<file path="config.mk">
export PLATFORM = asap7
export DESIGN_NAME = keypad_time_encoder_flat
export DESIGN_NICKNAME = d
export VERILOG_FILES = /design/src/rtl/keypad_pkg.sv /design/src/rtl/keypad_time_encoder_if.sv /design/src/rtl/key_debouncer.sv /design/src/rtl/keypad_time_encoder.sv /design/src/flat_wrapper.sv
export SDC_FILE = /design/constraint.sdc
export NUM_CORES = 1
export LEC_CHECK = 0
export ABC_CLOCK_PERIOD_IN_PS = 410
export BUFFER_PORTS_ARGS = -buffer_cell BUFx2_ASAP7_75t_R
export CAP_MARGIN = 40
export CORE_MARGIN = 1
export CORE_UTILIZATION = 59
export CORNER = BC
export CTS_CLUSTER_DIAMETER = 20
export DETAILED_ROUTE_END_ITERATION = 10
export PLACE_DENSITY_LB_ADDON = 0.15
export SLEW_MARGIN = 20
export SYNTH_ARGS = -nofsm -noshare
export SYNTH_HDL_FRONTEND = slang
export SYNTH_SLANG_ARGS = --single-unit
</file>
<file path="constraint.sdc">
# times in ps, capacitances in fF
create_clock -name clk -period 410 [get_ports clk]
set_input_delay 20.5 -clock clk [delete_from_list [all_inputs] [get_ports clk]]
set_output_delay 20.5 -clock clk [all_outputs]
set_load 1 [all_outputs]
</file>
<file path="src/rtl/keypad_pkg.sv">
// Shared types and limits for the keypad time-entry path.
package keypad_pkg;

  typedef enum logic [1:0] {
    StReleased,
    StPressCnt,
    StHeld,
    StReleaseCnt
  } deb_state_e;

  localparam logic [1:0] MAX_DIGITS    = 2'd3;
  localparam logic [3:0] MAX_SEC_TENS  = 4'd5;
  localparam logic [3:0] KEY_DIGIT_MAX = 4'd9;

  function automatic logic is_digit(input logic [3:0] code);
    return code <= KEY_DIGIT_MAX;
  endfunction

endpackage

</file>
<file path="src/rtl/keypad_time_encoder_if.sv">
// BCD digit bus from the keypad encoder to the display decoder and timer load path.
interface keypad_time_encoder_if;

  logic [3:0] min;
  logic [3:0] sec_tens;
  logic [3:0] sec_ones;
  logic [1:0] digit_count;
  logic       key_accept;
  logic       key_error;
  logic       time_valid;

  modport master (
    output min, sec_tens, sec_ones, digit_count, key_accept, key_error, time_valid
  );

  modport slave (
    input min, sec_tens, sec_ones, digit_count, key_accept, key_error, time_valid
  );

endinterface

</file>
<file path="src/rtl/key_debouncer.sv">
// Two-flop synchronizer plus press/release debounce; emits one accept event per press.
module key_debouncer
  import keypad_pkg::*;
#(
  parameter int unsigned DEBOUNCE_CYCLES = 4
) (
  input  logic       clk,
  input  logic       rst,
  input  logic       key_pressed,
  input  logic [3:0] key_code,
  output logic       accept_evt,
  output logic [3:0] accept_code
);

  localparam logic [15:0] DebMax = 16'(DEBOUNCE_CYCLES);

  // Strobe and code share one synchronizer so they stay aligned.
  logic [4:0] sync1_q, sync2_q;
  logic       sync_pressed;

  deb_state_e  state_q, state_d;
  logic [15:0] cnt_q, cnt_d, cnt_inc;

  always_ff @(posedge clk or posedge rst) begin
    if (rst) begin
      sync1_q <= '0;
      sync2_q <= '0;
      state_q <= StReleased;
      cnt_q   <= '0;
    end else begin
      sync1_q <= {key_pressed, key_code};
      sync2_q <= sync1_q;
      state_q <= state_d;
      cnt_q   <= cnt_d;
    end
  end

  assign sync_pressed = sync2_q[4];
  assign accept_code  = sync2_q[3:0];
  assign cnt_inc      = (cnt_q == DebMax) ? cnt_q : cnt_q + 16'd1;

  always_comb begin
    state_d    = state_q;
    cnt_d      = cnt_q;
    accept_evt = 1'b0;
    unique case (state_q)
      StReleased: begin
        if (sync_pressed) begin
          state_d = StPressCnt;
          cnt_d   = '0;
        end
      end
      StPressCnt: begin
        if (!sync_pressed) begin
          state_d = StReleased;
          cnt_d   = '0;
        end else if (cnt_inc == DebMax) begin
          state_d    = StHeld;
          cnt_d      = '0;
          accept_evt = 1'b1;
        end else begin
          cnt_d = cnt_inc;
        end
      end
      StHeld: begin
        // The first low sample counts toward the release window.
        if (!sync_pressed) begin
          if (DebMax == 16'd1) begin
            state_d = StReleased;
            cnt_d   = '0;
          end else begin
            state_d = StReleaseCnt;
            cnt_d   = 16'd1;
          end
        end
      end
      StReleaseCnt: begin
        if (sync_pressed) begin
          state_d = StHeld;
          cnt_d   = '0;
        end else if (cnt_inc == DebMax) begin
          state_d = StReleased;
          cnt_d   = '0;
        end else begin
          cnt_d = cnt_inc;
        end
      end
      default: begin
        state_d = StReleased;
        cnt_d   = '0;
      end
    endcase
  end

endmodule

</file>
<file path="src/rtl/keypad_time_encoder.sv">
// Keypad-to-BCD time entry: debounced digits shift in right-to-left into min:sec_tens sec_ones.
module keypad_time_encoder
  import keypad_pkg::*;
#(
  parameter int unsigned DEBOUNCE_CYCLES = 4
) (
  input  logic                         clk,
  input  logic                         rst,
  input  logic                         key_pressed,
  input  logic [3:0]                   key_code,
  input  logic                         entry_en,
  input  logic                         clear,
  keypad_time_encoder_if.master        bcd
);

  logic       accept_evt;
  logic [3:0] accept_code;

  key_debouncer #(
    .DEBOUNCE_CYCLES (DEBOUNCE_CYCLES)
  ) u_key_debouncer (
    .clk         (clk),
    .rst         (rst),
    .key_pressed (key_pressed),
    .key_code    (key_code),
    .accept_evt  (accept_evt),
    .accept_code (accept_code)
  );

  logic [3:0] min_q, min_d;
  logic [3:0] sec_tens_q, sec_tens_d;
  logic [3:0] sec_ones_q, sec_ones_d;
  logic [1:0] count_q, count_d;
  logic       accept_q, accept_d;
  logic       error_q, error_d;
  logic       valid_q, valid_d;
  logic       entry_en_q;

  always_ff @(posedge clk or posedge rst) begin
    if (rst) begin
      min_q      <= '0;
      sec_tens_q <= '0;
      sec_ones_q <= '0;
      count_q    <= '0;
      accept_q   <= 1'b0;
      error_q    <= 1'b0;
      valid_q    <= 1'b1;
      entry_en_q <= 1'b0;
    end else begin
      min_q      <= min_d;
      sec_tens_q <= sec_tens_d;
      sec_ones_q <= sec_ones_d;
      count_q    <= count_d;
      accept_q   <= accept_d;
      error_q    <= error_d;
      valid_q    <= valid_d;
      entry_en_q <= entry_en;
    end
  end

  always_comb begin
    min_d      = min_q;
    sec_tens_d = sec_tens_q;
    sec_ones_d = sec_ones_q;
    count_d    = count_q;
    accept_d   = 1'b0;
    error_d    = 1'b0;
    // Clear (or leaving entry mode) beats a coincident accept, which is dropped.
    if (clear || (entry_en_q && !entry_en)) begin
      min_d      = '0;
      sec_tens_d = '0;
      sec_ones_d = '0;
      count_d    = '0;
    end else if (accept_evt && entry_en) begin
      if (!is_digit(accept_code) || count_q == MAX_DIGITS) begin
        error_d = 1'b1;
      end else begin
        min_d      = sec_tens_q;
        sec_tens_d = sec_ones_q;
        sec_ones_d = accept_code;
        count_d    = count_q + 2'd1;
        accept_d   = 1'b1;
      end
    end
    valid_d = (sec_tens_d <= MAX_SEC_TENS);
  end

  assign bcd.min         = min_q;
  assign bcd.sec_tens    = sec_tens_q;
  assign bcd.sec_ones    = sec_ones_q;
  assign bcd.digit_count = count_q;
  assign bcd.key_accept  = accept_q;
  assign bcd.key_error   = error_q;
  assign bcd.time_valid  = valid_q;

endmodule

</file>
<file path="src/flat_wrapper.sv">
// flat-port wrapper written by rule: the top's interface ports become plain ports
module keypad_time_encoder_flat import keypad_pkg::*;
#(
  parameter int unsigned DEBOUNCE_CYCLES = 4
)
  (clk, rst, key_pressed, key_code, entry_en, clear, bcd_min, bcd_sec_tens, bcd_sec_ones, bcd_digit_count, bcd_key_accept, bcd_key_error, bcd_time_valid);
  keypad_time_encoder_if bcd_i ();
  input  logic clk;
  input  logic rst;
  input  logic key_pressed;
  input  logic [3:0] key_code;
  input  logic entry_en;
  input  logic clear;
  output wire logic [$bits(bcd_i.min)-1:0] bcd_min;
  output wire logic [$bits(bcd_i.sec_tens)-1:0] bcd_sec_tens;
  output wire logic [$bits(bcd_i.sec_ones)-1:0] bcd_sec_ones;
  output wire logic [$bits(bcd_i.digit_count)-1:0] bcd_digit_count;
  output wire logic [$bits(bcd_i.key_accept)-1:0] bcd_key_accept;
  output wire logic [$bits(bcd_i.key_error)-1:0] bcd_key_error;
  output wire logic [$bits(bcd_i.time_valid)-1:0] bcd_time_valid;
  assign bcd_min = bcd_i.min;
  assign bcd_sec_tens = bcd_i.sec_tens;
  assign bcd_sec_ones = bcd_i.sec_ones;
  assign bcd_digit_count = bcd_i.digit_count;
  assign bcd_key_accept = bcd_i.key_accept;
  assign bcd_key_error = bcd_i.key_error;
  assign bcd_time_valid = bcd_i.time_valid;
  keypad_time_encoder #(.DEBOUNCE_CYCLES(DEBOUNCE_CYCLES)) u_core (.clk(clk), .rst(rst), .key_pressed(key_pressed), .key_code(key_code), .entry_en(entry_en), .clear(clear), .bcd(bcd_i));
endmodule
</file>
== Yosys cells after proc, flatten, opt, wreduce, memory -nomap -nowiden ==
Index checks and enable logic that the tools add are counted.
W data, S select, Z words.
Word-level totals
  ROM bits: 0
  latch bits: 0
  output and inout port bits: 17
  memory bits (writable): 0
  register bits after elaboration: 46
  logic and storage cells: 73
  memories: 0
Cells by class
  multipliers: 0
  muxes and demuxes: 35
  bitwise operators: 0
  eq/ne operators: 11
  shift-type cells: 0
  divide/modulo/power cells: 0
  add/sub/neg operators: 2
  $lt $le $gt $ge: 2
  reduce and logical (&&, ||, !) cells: 11
Operators with widths (number)
  $mux W16: 6
  $pmux W16 S4: 1
  $mux W4: 9
  $eq A16 B3 Y1 const B: 2
  $mux W2: 9
  $add A16 B1 Y16 const B: 1
  $mux W1: 9
  $pmux W2 S4: 1
  $eq A2 B2 Y1 const B: 3
  $ne A3 B3 Y1 const B: 2
  $le A4 B3 Y1 const B: 1
  $le A4 B4 Y1 const B: 1
  $ne A2 B2 Y1 const B: 2
  $reduce_and A2 Y1: 2
  $reduce_and A4 Y1: 1
  $add A2 B1 Y2 const B: 1
  $eq A2 B1 Y1 const B: 1
  $logic_and A1 B1 Y1: 2
  $logic_not A1 Y1: 2
  $logic_not A2 Y1: 1
  $logic_or A1 B1 Y1: 2
  $ne A2 B1 Y1 const B: 1
  $reduce_bool A2 Y1: 1

== Longest topological paths before layout ==
Gate-level depths: netlist (run 1).
  word-level depth: 10
  depth in mapped cells: 11
  mapped depth without buffers: 7

== Modules after synthesis ==
Synthesis (run 1) repeated with hierarchy kept, for this count alone.
Unflattened totals
  cell total of the unflattened synthesis: 255
  area, all modules: 35.502 sq um
Modules (own cells, without submodules)
  key_debouncer: area each 23.051 sq um, cells each 177, seq. area each 10.614 sq um, instances 1
  keypad_time_encoder: area each 12.451 sq um, cells each 78, seq. area each 6.823 sq um, instances 1

== Worst setup path after synthesis (run 1) ==
Ideal clock, no wire load.
  kind: reg2reg
  from: register u_core.u_key_debouncer.cnt_q[4]
  to: register u_core.sec_ones_q[3], in the netlist u_core.bcd.sec_ones[3]
  stages on the path, launching flop included: 12
  slack: 111.8 ps
  arrival: 283.4 ps
  buffers on the path: 4
  cells stage by stage: DFFASRHQNx1 -> BUFx6f -> OR5x1 -> BUFx6f -> NOR3x1 -> XNOR2x2 -> OR5x1 -> OR5x1 -> BUFx6f -> BUFx12f -> NAND2x1 -> OA211x2
On the way
  word-level cells in the longest chain between the ends: 9
  elaborated cells on any way between the ends: 10
  those cells by class: add/sub: 1; eq/ne: 2; mux: 4; reduce/logical: 3
RTL lines
  start, declared: RTL line key_debouncer.sv:22  | logic [15:0] cnt_q, cnt_d, cnt_inc;
  start signal, assigned: RTL line key_debouncer.sv:34  | cnt_q <= cnt_d;
  $add A16 B1 Y16 or $eq A16 B3 Y1 (tied branches): RTL line key_debouncer.sv:40  | assign cnt_inc = (cnt_q == DebMax) ? cnt_q : cnt_q + 16'd1;
  $mux W16 (*): RTL line key_debouncer.sv:40
  $eq A16 B3 Y1 (*): RTL line key_debouncer.sv:57  | end else if (cnt_inc == DebMax) begin
  $mux W1 (*): RTL line key_debouncer.sv:57
  $mux W1 (*): RTL line key_debouncer.sv:54  | if (!sync_pressed) begin
  $mux W1 (*): RTL line key_debouncer.sv:46  | unique case (state_q)
  $logic_and A1 B1 Y1 (*): RTL line keypad_time_encoder.sv:74  | end else if (accept_evt && entry_en) begin
  $reduce_bool A2 Y1 (no source line) (*)
  $reduce_and A2 Y1 (no source line) (*)
  end signal, assigned: RTL line keypad_time_encoder.sv:52  | sec_ones_q <= sec_ones_d;
  end, declared: RTL line keypad_time_encoder.sv:32  | logic [3:0] sec_ones_q, sec_ones_d;
Every way passes the cells marked *; elsewhere a longest branch is shown, timed or not.
A chain may end at the register's enable or synchronous reset.

== Worst setup path after layout (run 1) ==
  from: register u_core.u_key_debouncer.cnt_q[4]
  to: register u_core.min_q[0], in the netlist u_core.bcd.min[0]
On the way
  word-level cells in the longest chain between the ends: 9
  elaborated cells on any way between the ends: 10
  those cells by class: add/sub: 1; eq/ne: 2; mux: 4; reduce/logical: 3
RTL lines
  $add A16 B1 Y16 or $eq A16 B3 Y1 (tied branches): RTL line key_debouncer.sv:40
  $mux W16 (*): RTL line key_debouncer.sv:40
  $eq A16 B3 Y1 (*): RTL line key_debouncer.sv:57
  $mux W1 (*): RTL line key_debouncer.sv:57
  $mux W1 (*): RTL line key_debouncer.sv:54
  $mux W1 (*): RTL line key_debouncer.sv:46
  $logic_and A1 B1 Y1 (*): RTL line keypad_time_encoder.sv:74
  $reduce_bool A2 Y1 (no source line) (*)
  $reduce_and A2 Y1 (no source line) (*)
  end signal, assigned: RTL line keypad_time_encoder.sv:50  | min_q <= min_d;
  end, declared: RTL line keypad_time_encoder.sv:30  | logic [3:0] min_q, min_d;
Marked as above.

==> results of run 1 <==
[through the flow]
stage                     worst slack [ps]  area, um^2  power [mW]  utilization, %
after floorplan                        112        39.2       0.236               -
after global placement                55.8        41.3       0.245            67.0
after detailed placement              53.3        41.6       0.246            67.4
after CTS                             48.7        43.7       0.344            70.7
after global routing                  37.0        43.7       0.356            70.9
final                                 45.9        43.7       0.344            70.9
[cell usage after synthesis (7+ instances only)]
master	count	share of area, %
BUFx2	9	1.8
XNOR2x2	10	4.3
INVx1	52	6.1
AND4x1	7	1.9
DFFASRHQNx1	46	47
OR5x1	8	2.5
AO21x1	7	1.6
NAND2x1	19	4.5
OR3x1	14	3.3
OAI21x1	7	2.2
OA21x2	7	1.9
OAI22x1	9	3.5
OA211x2	16	5.0
[routing by layer]
| layer | vias up | share of wire [%] |
|---|---|---|
| M1 | 979 | - |
| M2 | 1388 | 38 |
| M3 | 139 | 51 |
| M4 | 18 | 9.0 |
| M5 | 0 | 2.0 |
| M6 | 0 | 0 |
| M7 | - | 0 |
[report_power, final]
group | total [mW] | switching (mW) | internal [mW]
logic | 0.109 | 0.0717 | 0.0374
registers | 0.139 | 0.0163 | 0.123
clock network | 0.0956 | 0.0585 | 0.0371
[state kept, by name (all words and copies together), names as in the netlist]
register,count
u_core.bcd.digit_count,2
u_core.u_key_debouncer.sync1_q,5
u_core.bcd.sec_ones,4
u_core.bcd.sec_tens,4
u_core.u_key_debouncer.state_q,2
u_core.bcd.min,4
u_core.bcd.time_valid,1
u_core.u_key_debouncer.sync2_q,5
u_core.entry_en_q,1
u_core.bcd.key_error,1
u_core.bcd.key_accept,1
u_core.u_key_debouncer.cnt_q,16
[cell type report]
type                            count  area share [%]
Clock inverter                      2           0.400
Tie cell                           46            4.60
Multi-Input combinational cell    142            36.2
Clock buffer                        6            1.37
Inverter                           52            5.20
Timing Repair Buffer               48            8.47
Tap cell                           58            3.87
Sequential cell                    46            39.9
[logic make-up after synthesis]
logic type,count (synthesis),share of synthesized area (%)
AND/OR/NAND/NOR,78,21.1
buffers and inverters,67,10.4
AO/OA/AOI/OAI,51,16.0
flip-flops,46,46.9
XOR/XNOR,12,5.17
adder cells (fa/ha/maj),1,0.353
other,1,0.118
[cell usage in the layout, fill, tap and decap left out, types with 4 or more instances in the layout]
master / synthesis / routed
AO21x1: 7 / 7
OAI22x1: 9 / 9
NOR2x1: 6 / 6
NAND2x1: 19 / 19
OR4x1: 5 / 5
OA21x2: 7 / 7
OA211x2: 16 / 16
OR3x1: 14 / 14
OR5x1: 8 / 8
INVx1: 52 / 52
DFFASRHQNx1: 46 / 46
BUFx2: 9 / 49
AND4x1: 7 / 7
XNOR2x2: 10 / 10
AOI21x1: 4 / 4
OR2x2: 6 / 6
OAI21x1: 7 / 7
TIEHIx1: 1 / 46
[worst paths after layout]
path,to,startpoint,slack [ps]
worst max-delay path,u_core.bcd.min[0],u_core.u_key_debouncer.cnt_q[4],46
worst min-delay path,u_core.u_key_debouncer.sync1_q[2],rst,9
worst max register to register,u_core.bcd.min[0],u_core.u_key_debouncer.cnt_q[4],46
worst min register to register,u_core.u_key_debouncer.sync2_q[1],u_core.u_key_debouncer.sync1_q[1],32
max in group asynchronous,u_core.u_key_debouncer.cnt_q[9],rst,309
min in group clk,u_core.u_key_debouncer.sync1_q[0],key_code[0],10
[critical path, cell delays in order, from the launching register on]
cell and delay [ps]:
DFFASRHQNx1 65, OR5x1 71, OR4x2 46, XOR2x2 23, OR5x1 26, OR5x1 46, BUFx3 34, NAND2x1 13
OA211x2 21
==> run metrics, run 1 <==
area occupied by multi-input gates=15.8 um^2; final-report setup violation count=0; Post-Layout Cell Count=400; DR WL/cell=1.53 um; Port Buffers=25; clk slew on worst S/H paths=32 ps; final WL=613 um; Hold Slack=8.56 ps; die area=98.8 um^2; n_diodes=0; YS warnings=1; clock sinks=46; drt initial violations=59; M4 wire len=55 um; most used routing layer=M2; VDD IR max=3150 uV; Top FF cell, synth=DFFASRHQNx1; Final Net Count=350; first-pass GRT wire length=1.02 mm; clk_skew=4.68 ps; fillcell total=324; share of cells above drive strength 1=30.7%; vias in the first global route=2264; R2R depth=8; Detail Route Antenna Nets=0; vias per inst=6.31; worst-path fanout max=20; # IOs=26; placed cell count=373; flops & latches, synth=46; Mapped Avg Cell Area=0.145 um^2; status=finished clean; largest net degree at the start of global routing=21; drt pass-1 iters=4; RSZ-0062 raised after global routing=false; GRT M2 Usage=19.0%; Area Growth Syn to Fin=17.6%; maxcap violations=0; CP Data Required Time=441 ps; TritonCTS buffer count=5; GRT Total Usage=7.99%; Core Box Area=61.7 um^2; synth unique cells=31; leakage power=21.1 nW; Post-CTS Setup Bufs=0; power per cell area=7870 nW/um^2; M2 WL=232 um; worst skew pair latency=41 ps; Post-Syn Instances=256; Tmin final=364 ps; Initial Utilization=60.3%; Syn Std Cell Area=37.2 um^2; M3 wire len=313 um; via count=2524; worst path arrival time=395 ps; Die Span Y=9.94 um; H-Tree Depth=2; CTS tree=done; ys async rst share=100%; Max transition margin=60.6%; maximum clock path buffer count=2; Global Route M3 Usage=15.7%; CP endpoint kind=flip-flop; CTS root buf=BUFx2; grt ovf=0; DPL Wire Length=438 um; final slew viol count=0; Worst Path Class, Setup=flip-flop to flip-flop; number of core rows=29; Critical Path Source Type=flip-flop; width of the chip=9.94 um; Max Clock Freq=2.75 GHz; post_cts resized=0; grt M4 use=2.52%; RePlAce Congestion=0.566; Residual DRC=0; Seq. cell area=17.4 um^2; setup TNS=0 ps; Final Cycle Share=88.8%; Worst-Margin Slew=126 ps; Hold WC Path Type=primary input to async pin; final-report hold violation count=0; CTS Hold Bufs=18; sequential share of the synthesized area=46.9%
Note: power is estimated with default switching activity, not from simulation.
==> inputs of run 2 (changes only) <==
Settings changed: ABC_CLOCK_PERIOD_IN_PS 410 to 380, CTS_CLUSTER_DIAMETER 20 to not set.
Clock period 410 ps to 380 ps, I/O delays scaled along.
==> run 2 against run 1 <==
  * Register-to-register slack got worse by 22 ps
  * Via count is 1.5% lower
  * Combinational power grew 8%
  * Clock power grew 7%
==> run metrics, run 2 (synthesized netlist as in run 1, its figures left out) <==
Port Buffers=25 (unchanged); vias per inst=6.20 (was 6.31); worst path arrival time=391 ps (was 395 ps); DPL Wire Length=437 um (was 438 um); Worst-Margin Slew=124 ps (was 126 ps); RSZ-0062 raised after global routing=false (unchanged); Area Growth Syn to Fin=17.8% (was 17.6%); Global Route M3 Usage=15.5% (was 15.7%); Hold WC Path Type=primary input to async pin (unchanged); CTS root buf=BUFx2 (unchanged); TritonCTS buffer count=5 (unchanged); clock sinks=46 (unchanged); R2R depth=7 (was 8); R2R setup slack=24 ps (was 46 ps); GRT Total Usage=7.84% (was 7.99%); Biggest register=u_core.u_key_debouncer.cnt_q (unchanged); max reg flops=16 (unchanged); via count=2485 (was 2524); die area=98.8 um^2 (unchanged); CTS tree=done (unchanged); Final Net Count=351 (was 350); Final Cycle Share=93.6% (was 88.8%); drt initial violations=42 (was 59); leakage power=21.3 nW (was 21.1 nW); worst-path fanout max=13 (was 20); n_diodes=0 (unchanged); width of the chip=9.94 um (unchanged); Residual DRC=0 (unchanged); Hold Slack=6.33 ps (was 8.56 ps); cells along the critical path=OR5x1, NOR3x1, XNOR2x2, OR5x1, OR5x1, NAND3x2, OAI22x1 (was OR5x1, OR4x2, XOR2x2, OR5x1, OR5x1, BUFx3, NAND2x1, OA211x2); final-report setup violation count=0 (unchanged); placed cell count=374 (was 373); GRT M2 Usage=17.9% (was 19.0%); final slew viol count=0 (unchanged); worst skew pair latency=42 ps (was 41 ps); fillcell total=335 (was 324); Initial Utilization=60.3% (unchanged); grt ovf=0 (unchanged); clk slew on worst S/H paths=31 ps (was 32 ps); maxcap violations=0 (unchanged); Critical-path top delay cell=OR5x1 (unchanged); Max Clock Freq=2.81 GHz (was 2.75 GHz); largest net degree at the start of global routing=25 (was 21); # IOs=26 (unchanged); number of core rows=29 (unchanged); commonest non-fill, non-tap cell in the layout=INVx1 (unchanged); Core Box Area=61.7 um^2 (unchanged); r2r endpoint=u_core.u_key_debouncer.cnt_q[12] (was u_core.bcd.min[0]); power per cell area=8420 nW/um^2 (was 7870 nW/um^2); final WL=600 um (was 613 um); Max transition margin=61.1% (was 60.6%); most used routing layer=M2 (unchanged); Worst Path Class, Setup=flip-flop to flip-flop (unchanged); final-report hold violation count=0 (unchanged); first-pass GRT wire length=1.01 mm (was 1.02 mm); RePlAce Congestion=0.560 (was 0.566); maximum clock path buffer count=2 (unchanged); setup TNS=0 ps (unchanged); share of cells above drive strength 1=30.9% (was 30.7%); DR WL/cell=1.50 um (was 1.53 um); H-Tree Depth=2 (unchanged); status=finished clean (unchanged); drt pass-1 iters=4 (unchanged); CP Data Required Time=415 ps (was 441 ps); Tmin final=356 ps (was 364 ps); clk_skew=4.90 ps (was 4.68 ps); Top Registers=u_core.u_key_debouncer.cnt_q: 16 flops, u_core.u_key_debouncer.sync1_q: 5 flops, u_core.u_key_debouncer.sync2_q: 5 flops (unchanged); CP endpoint kind=flip-flop (unchanged); CTS Hold Bufs=19 (was 18); Critical Path Source Type=flip-flop (unchanged); most frequent cell on the critical path=OR5x1 (unchanged); Detail Route Antenna Nets=0 (unchanged); Die Span Y=9.94 um (unchanged); max incr delay on CP=69 ps (was 71 ps); Post-Layout Cell Count=401 (was 400); post_cts resized=0 (unchanged); reg2reg start=u_core.u_key_debouncer.cnt_q[0] (was u_core.u_key_debouncer.cnt_q[4]); vias in the first global route=2268 (was 2264); most frequent cells in the layout=INVx1, BUFx2, DFFASRHQNx1, TIEHIx1, NAND2x1 (unchanged); total power draw=0.369 mW (was 0.344 mW); Post-CTS Setup Bufs=0 (unchanged); grt M4 use=2.48% (was 2.52%); VDD IR max=3150 uV (about the same)
==> run 2: cell count changes in the layout (fill, tap and decap cells not counted) <==
cell,previous run,this run
INVx3,1,0
BUFx2,49,50
BUFx3,3,4
==> run 2: worst max-delay path, delay by kind of cell, from the launching register on <==
kind / cells / cell delay (ps)
compound gates: 1 / 13
xor+xnor: 1 / 29
flops: 1 / 63
simple gates: 5 / 239
==> run 2: report_power, final <==
| part | internal, mW | leakage, nW | switching (mW) | total (mW) |
|---|---|---|---|---|
| clock network | 0.0416 | 0.571 | 0.0602 | 0.102 |
| logic | 0.0404 | 15.8 | 0.0772 | 0.118 |
| registers | 0.133 | 4.88 | 0.0170 | 0.150 |
| total | 0.215 | 21.3 | 0.154 | 0.369 |
==> run 2: worst max path at each step <==
stage                                     from  depth (start not counted)  slack [ps]                               end
2_1_floorplan  u_core.u_key_debouncer.cnt_q[4]                         11          82            u_core.bcd.sec_ones[3]
3_3_place_gp   u_core.u_key_debouncer.cnt_q[0]                          7          39   u_core.u_key_debouncer.cnt_q[0]
3_5_place_dp   u_core.u_key_debouncer.cnt_q[0]                          7          31   u_core.u_key_debouncer.cnt_q[0]
4_1_cts        u_core.u_key_debouncer.cnt_q[0]                          7          28  u_core.u_key_debouncer.cnt_q[12]
5_1_grt        u_core.u_key_debouncer.cnt_q[0]                          7          18   u_core.u_key_debouncer.cnt_q[9]
6_report       u_core.u_key_debouncer.cnt_q[0]                          7          24  u_core.u_key_debouncer.cnt_q[12]
==> run 2: layout make-up <==
class                      count  area, um^2  area share (%)
clock inverter                 1       0.102           0.233
clock buffer                   7       0.671            1.53
timing repair buffer          49        3.79            8.65
sequential                    46        17.4            39.8
tie                           46        2.01            4.59
inverter                      52        2.27            5.19
tap                           58        1.69            3.86
multi-input combinational    142        15.8            36.2
==> run 2: layer usage <==
metal | wire length (um) | vias to the layer above
M7 | 0 | -
M6 | 0 | 0
M5 | 18 | 0
M4 | 46 | 17
M3 | 298 | 103
M2 | 236 | 1383
M1 | - | 982
==> run 2: metrics by stage <==
step,utilization [%],area [um^2],setup WS [ps]
detailed placement,67.5,41.7,31.0
floorplan,-,39.2,81.8
finish,71.0,43.8,24.2
global placement,67.1,41.4,38.8
CTS,71.0,43.8,28.1
global route,71.0,43.8,18.3
==> inputs of run 3 (changes only) <==
Settings changed: CORE_ASPECT_RATIO set to 0.9.
==> run 3 against run 2 <==
  * Core utilization increased by 0.99 points
  * Worst setup slack improved by 0.34 ps
  * Largest cell class unchanged
  * First-iteration DRC count decreased by 29%
  * Cell count decreased by 1.0%
  * Sequential power about the same
  * Cell area decreased by 0.43%
  * Maximum frequency about the same
  * Critical path depth increased by 1
  * Clock skew decreased by 0.065 ps
==> run metrics, run 3 (synthesized netlist as in run 1, its figures left out) <==
status=finished clean (unchanged); Post-Layout Cell Count=397 (was 401); width of the chip=10.4 um (was 9.94 um); Max Clock Freq=2.81 GHz (about the same); DR WL/cell=1.54 um (was 1.50 um); Biggest register=u_core.u_key_debouncer.cnt_q (unchanged); RePlAce Congestion=0.567 (was 0.560); fillcell total=318 (was 335); CTS tree=done (unchanged); Top Registers=u_core.u_key_debouncer.cnt_q: 16 flops, u_core.u_key_debouncer.sync1_q: 5 flops, u_core.u_key_debouncer.sync2_q: 5 flops (unchanged); VDD IR max=3320 uV (was 3150 uV); power per cell area=8420 nW/um^2 (about the same); Residual DRC=0 (unchanged); first-pass GRT wire length=1.02 mm (was 1.01 mm); GRT Total Usage=7.90% (was 7.84%); area occupied by multi-input gates=15.8 um^2 (unchanged); post-place instance area=41.6 um^2 (was 41.7 um^2); drt pass-1 iters=4 (unchanged); CTS root buf=BUFx2 (unchanged); max reg flops=16 (unchanged); Critical Path Source Type=flip-flop (unchanged); hold depth=4; vias per inst=6.39 (was 6.20); Area Growth Syn to Fin=17.3% (was 17.8%); Initial Utilization=61.4% (was 60.3%); final-report hold violation count=0 (unchanged); max incr delay on CP=65 ps (was 69 ps); worst path arrival time=385 ps (was 391 ps); total power draw=0.368 mW (was 0.369 mW); Max transition margin=53.2% (was 61.1%); final WL=612 um (was 600 um); vias in the first global route=2263 (was 2268); final-report setup violation count=0 (unchanged); Final Cycle Share=93.6% (about the same); clk slew on worst S/H paths=32 ps (was 31 ps); clock sinks=46 (unchanged); Die Span Y=9.53 um (was 9.94 um); worst-path fanout max=12 (was 13); Hold WC Path Type=primary input to flip-flop (was primary input to async pin); M3 wire len=296 um (was 298 um); # IOs=26 (unchanged); Final Net Count=351 (unchanged); final instance area=43.6 um^2 (was 43.8 um^2); largest net degree at the start of global routing=26 (was 25); final slew viol count=0 (unchanged); share of cells above drive strength 1=30.9% (unchanged); grt ovf=0 (unchanged); Worst-Margin Slew=150 ps (was 124 ps); TritonCTS buffer count=5 (unchanged); M2 WL=240 um (was 236 um); DPL Wire Length=444 um (was 437 um); RSZ-0062 raised after global routing=false (unchanged); clk_skew=4.84 ps (was 4.90 ps); Detail Route Antenna Nets=0 (unchanged); Hold Slack=8.58 ps (was 6.33 ps); via count=2537 (was 2485); uppermost layer routed=M5 (unchanged); maxcap violations=0 (unchanged); Seq. cell area=17.4 um^2 (unchanged); R2R depth=8 (was 7); maximum clock path buffer count=2 (unchanged); Tmin final=356 ps (about the same); Critical-path top delay cell=OR5x1 (unchanged); placed cell count=371 (was 374); die area=98.8 um^2 (about the same); commonest non-fill, non-tap cell in the layout=INVx1 (unchanged); Core Box Area=60.6 um^2 (was 61.7 um^2); H-Tree Depth=2 (unchanged); most frequent cells in the layout=INVx1, BUFx2, DFFASRHQNx1, TIEHIx1, NAND2x1 (unchanged); CP endpoint kind=flip-flop (unchanged); most frequent cell on the critical path=OR5x1 (unchanged); cells along the critical path=OR5x1, OR4x2, XOR2x2, OR5x1, OR5x1, BUFx6f, XNOR2x2, AND2x2 (was OR5x1, NOR3x1, XNOR2x2, OR5x1, OR5x1, NAND3x2, OAI22x1); Port Buffers=25 (unchanged); leakage power=21.5 nW (was 21.3 nW); setup TNS=0 ps (unchanged); Worst Path Class, Setup=flip-flop to flip-flop (unchanged); n_diodes=0 (unchanged); drt initial violations=30 (was 42); number of core rows=27 (was 29); M4 wire len=58 um (was 46 um); worst skew pair latency=42 ps (about the same); CP Data Required Time=409 ps (was 415 ps)
## run 3: critical path, delay by kind of cell (launching register included)
family / cells / cell delay [ps]
XOR/XNOR: 2 / 44
flip-flops: 1 / 63
buffers and inverters: 1 / 25
AND/OR/NAND/NOR: 5 / 205
## run 3: per-layer routing
layer | vias up | global-route usage [%]
M2 | 1372 | 18.7
M5 | 0 | 2.02
M3 | 162 | 15.4
M7 | - | 0
M6 | 0 | 0
M1 | 981 | -
M4 | 22 | 2.51
## run 3: path summary, 6_finish.rpt
kind	from	slack (ps)	endpoint
worst max-delay path	u_core.u_key_debouncer.cnt_q[0]	24	u_core.bcd.digit_count[0]
worst min-delay path	key_code[3]	9	u_core.u_key_debouncer.sync1_q[3]
worst max register to register	u_core.u_key_debouncer.cnt_q[0]	24	u_core.bcd.digit_count[0]
worst min register to register	u_core.u_key_debouncer.sync1_q[0]	31	u_core.u_key_debouncer.sync2_q[0]
max in group asynchronous	rst	293	u_core.u_key_debouncer.cnt_q[13]
min in group asynchronous	rst	10	u_core.u_key_debouncer.sync1_q[2]
## run 3: metrics by stage
step | utilization (%) | worst slack, ps
2_1_floorplan | - | 81.8
3_3_place_gp | 68.5 | 38.4
3_5_place_dp | 68.5 | 36.0
4_1_cts | 71.9 | 28.1
5_1_grt | 72.0 | 19.6
6_report | 72.0 | 24.5
## run 3: cell type report
cell class	instances	area share (%)
Inverter	52	5.21
Sequential cell	46	40.0
Tap cell	54	3.61
Multi-Input combinational cell	142	36.3
Clock buffer	6	1.37
Clock inverter	2	0.401
Timing Repair Buffer	49	8.52
Tie cell	46	4.61
## run 3: repair_timing
action,4_1_cts,5_1_grt
gates resized for setup,0,0
endpoints found under the setup margin,0,0
hold buffers,17,1
hold endpoints to repair,6,1
setup buffers,0,0
## run 3: power by group
part	switching [mW]	leakage [nW]	internal, mW
combinational	0.0765	16.0	0.0393
sequential	0.0172	4.88	0.133
clock	0.0618	0.576	0.0399
total	0.156	21.5	0.212
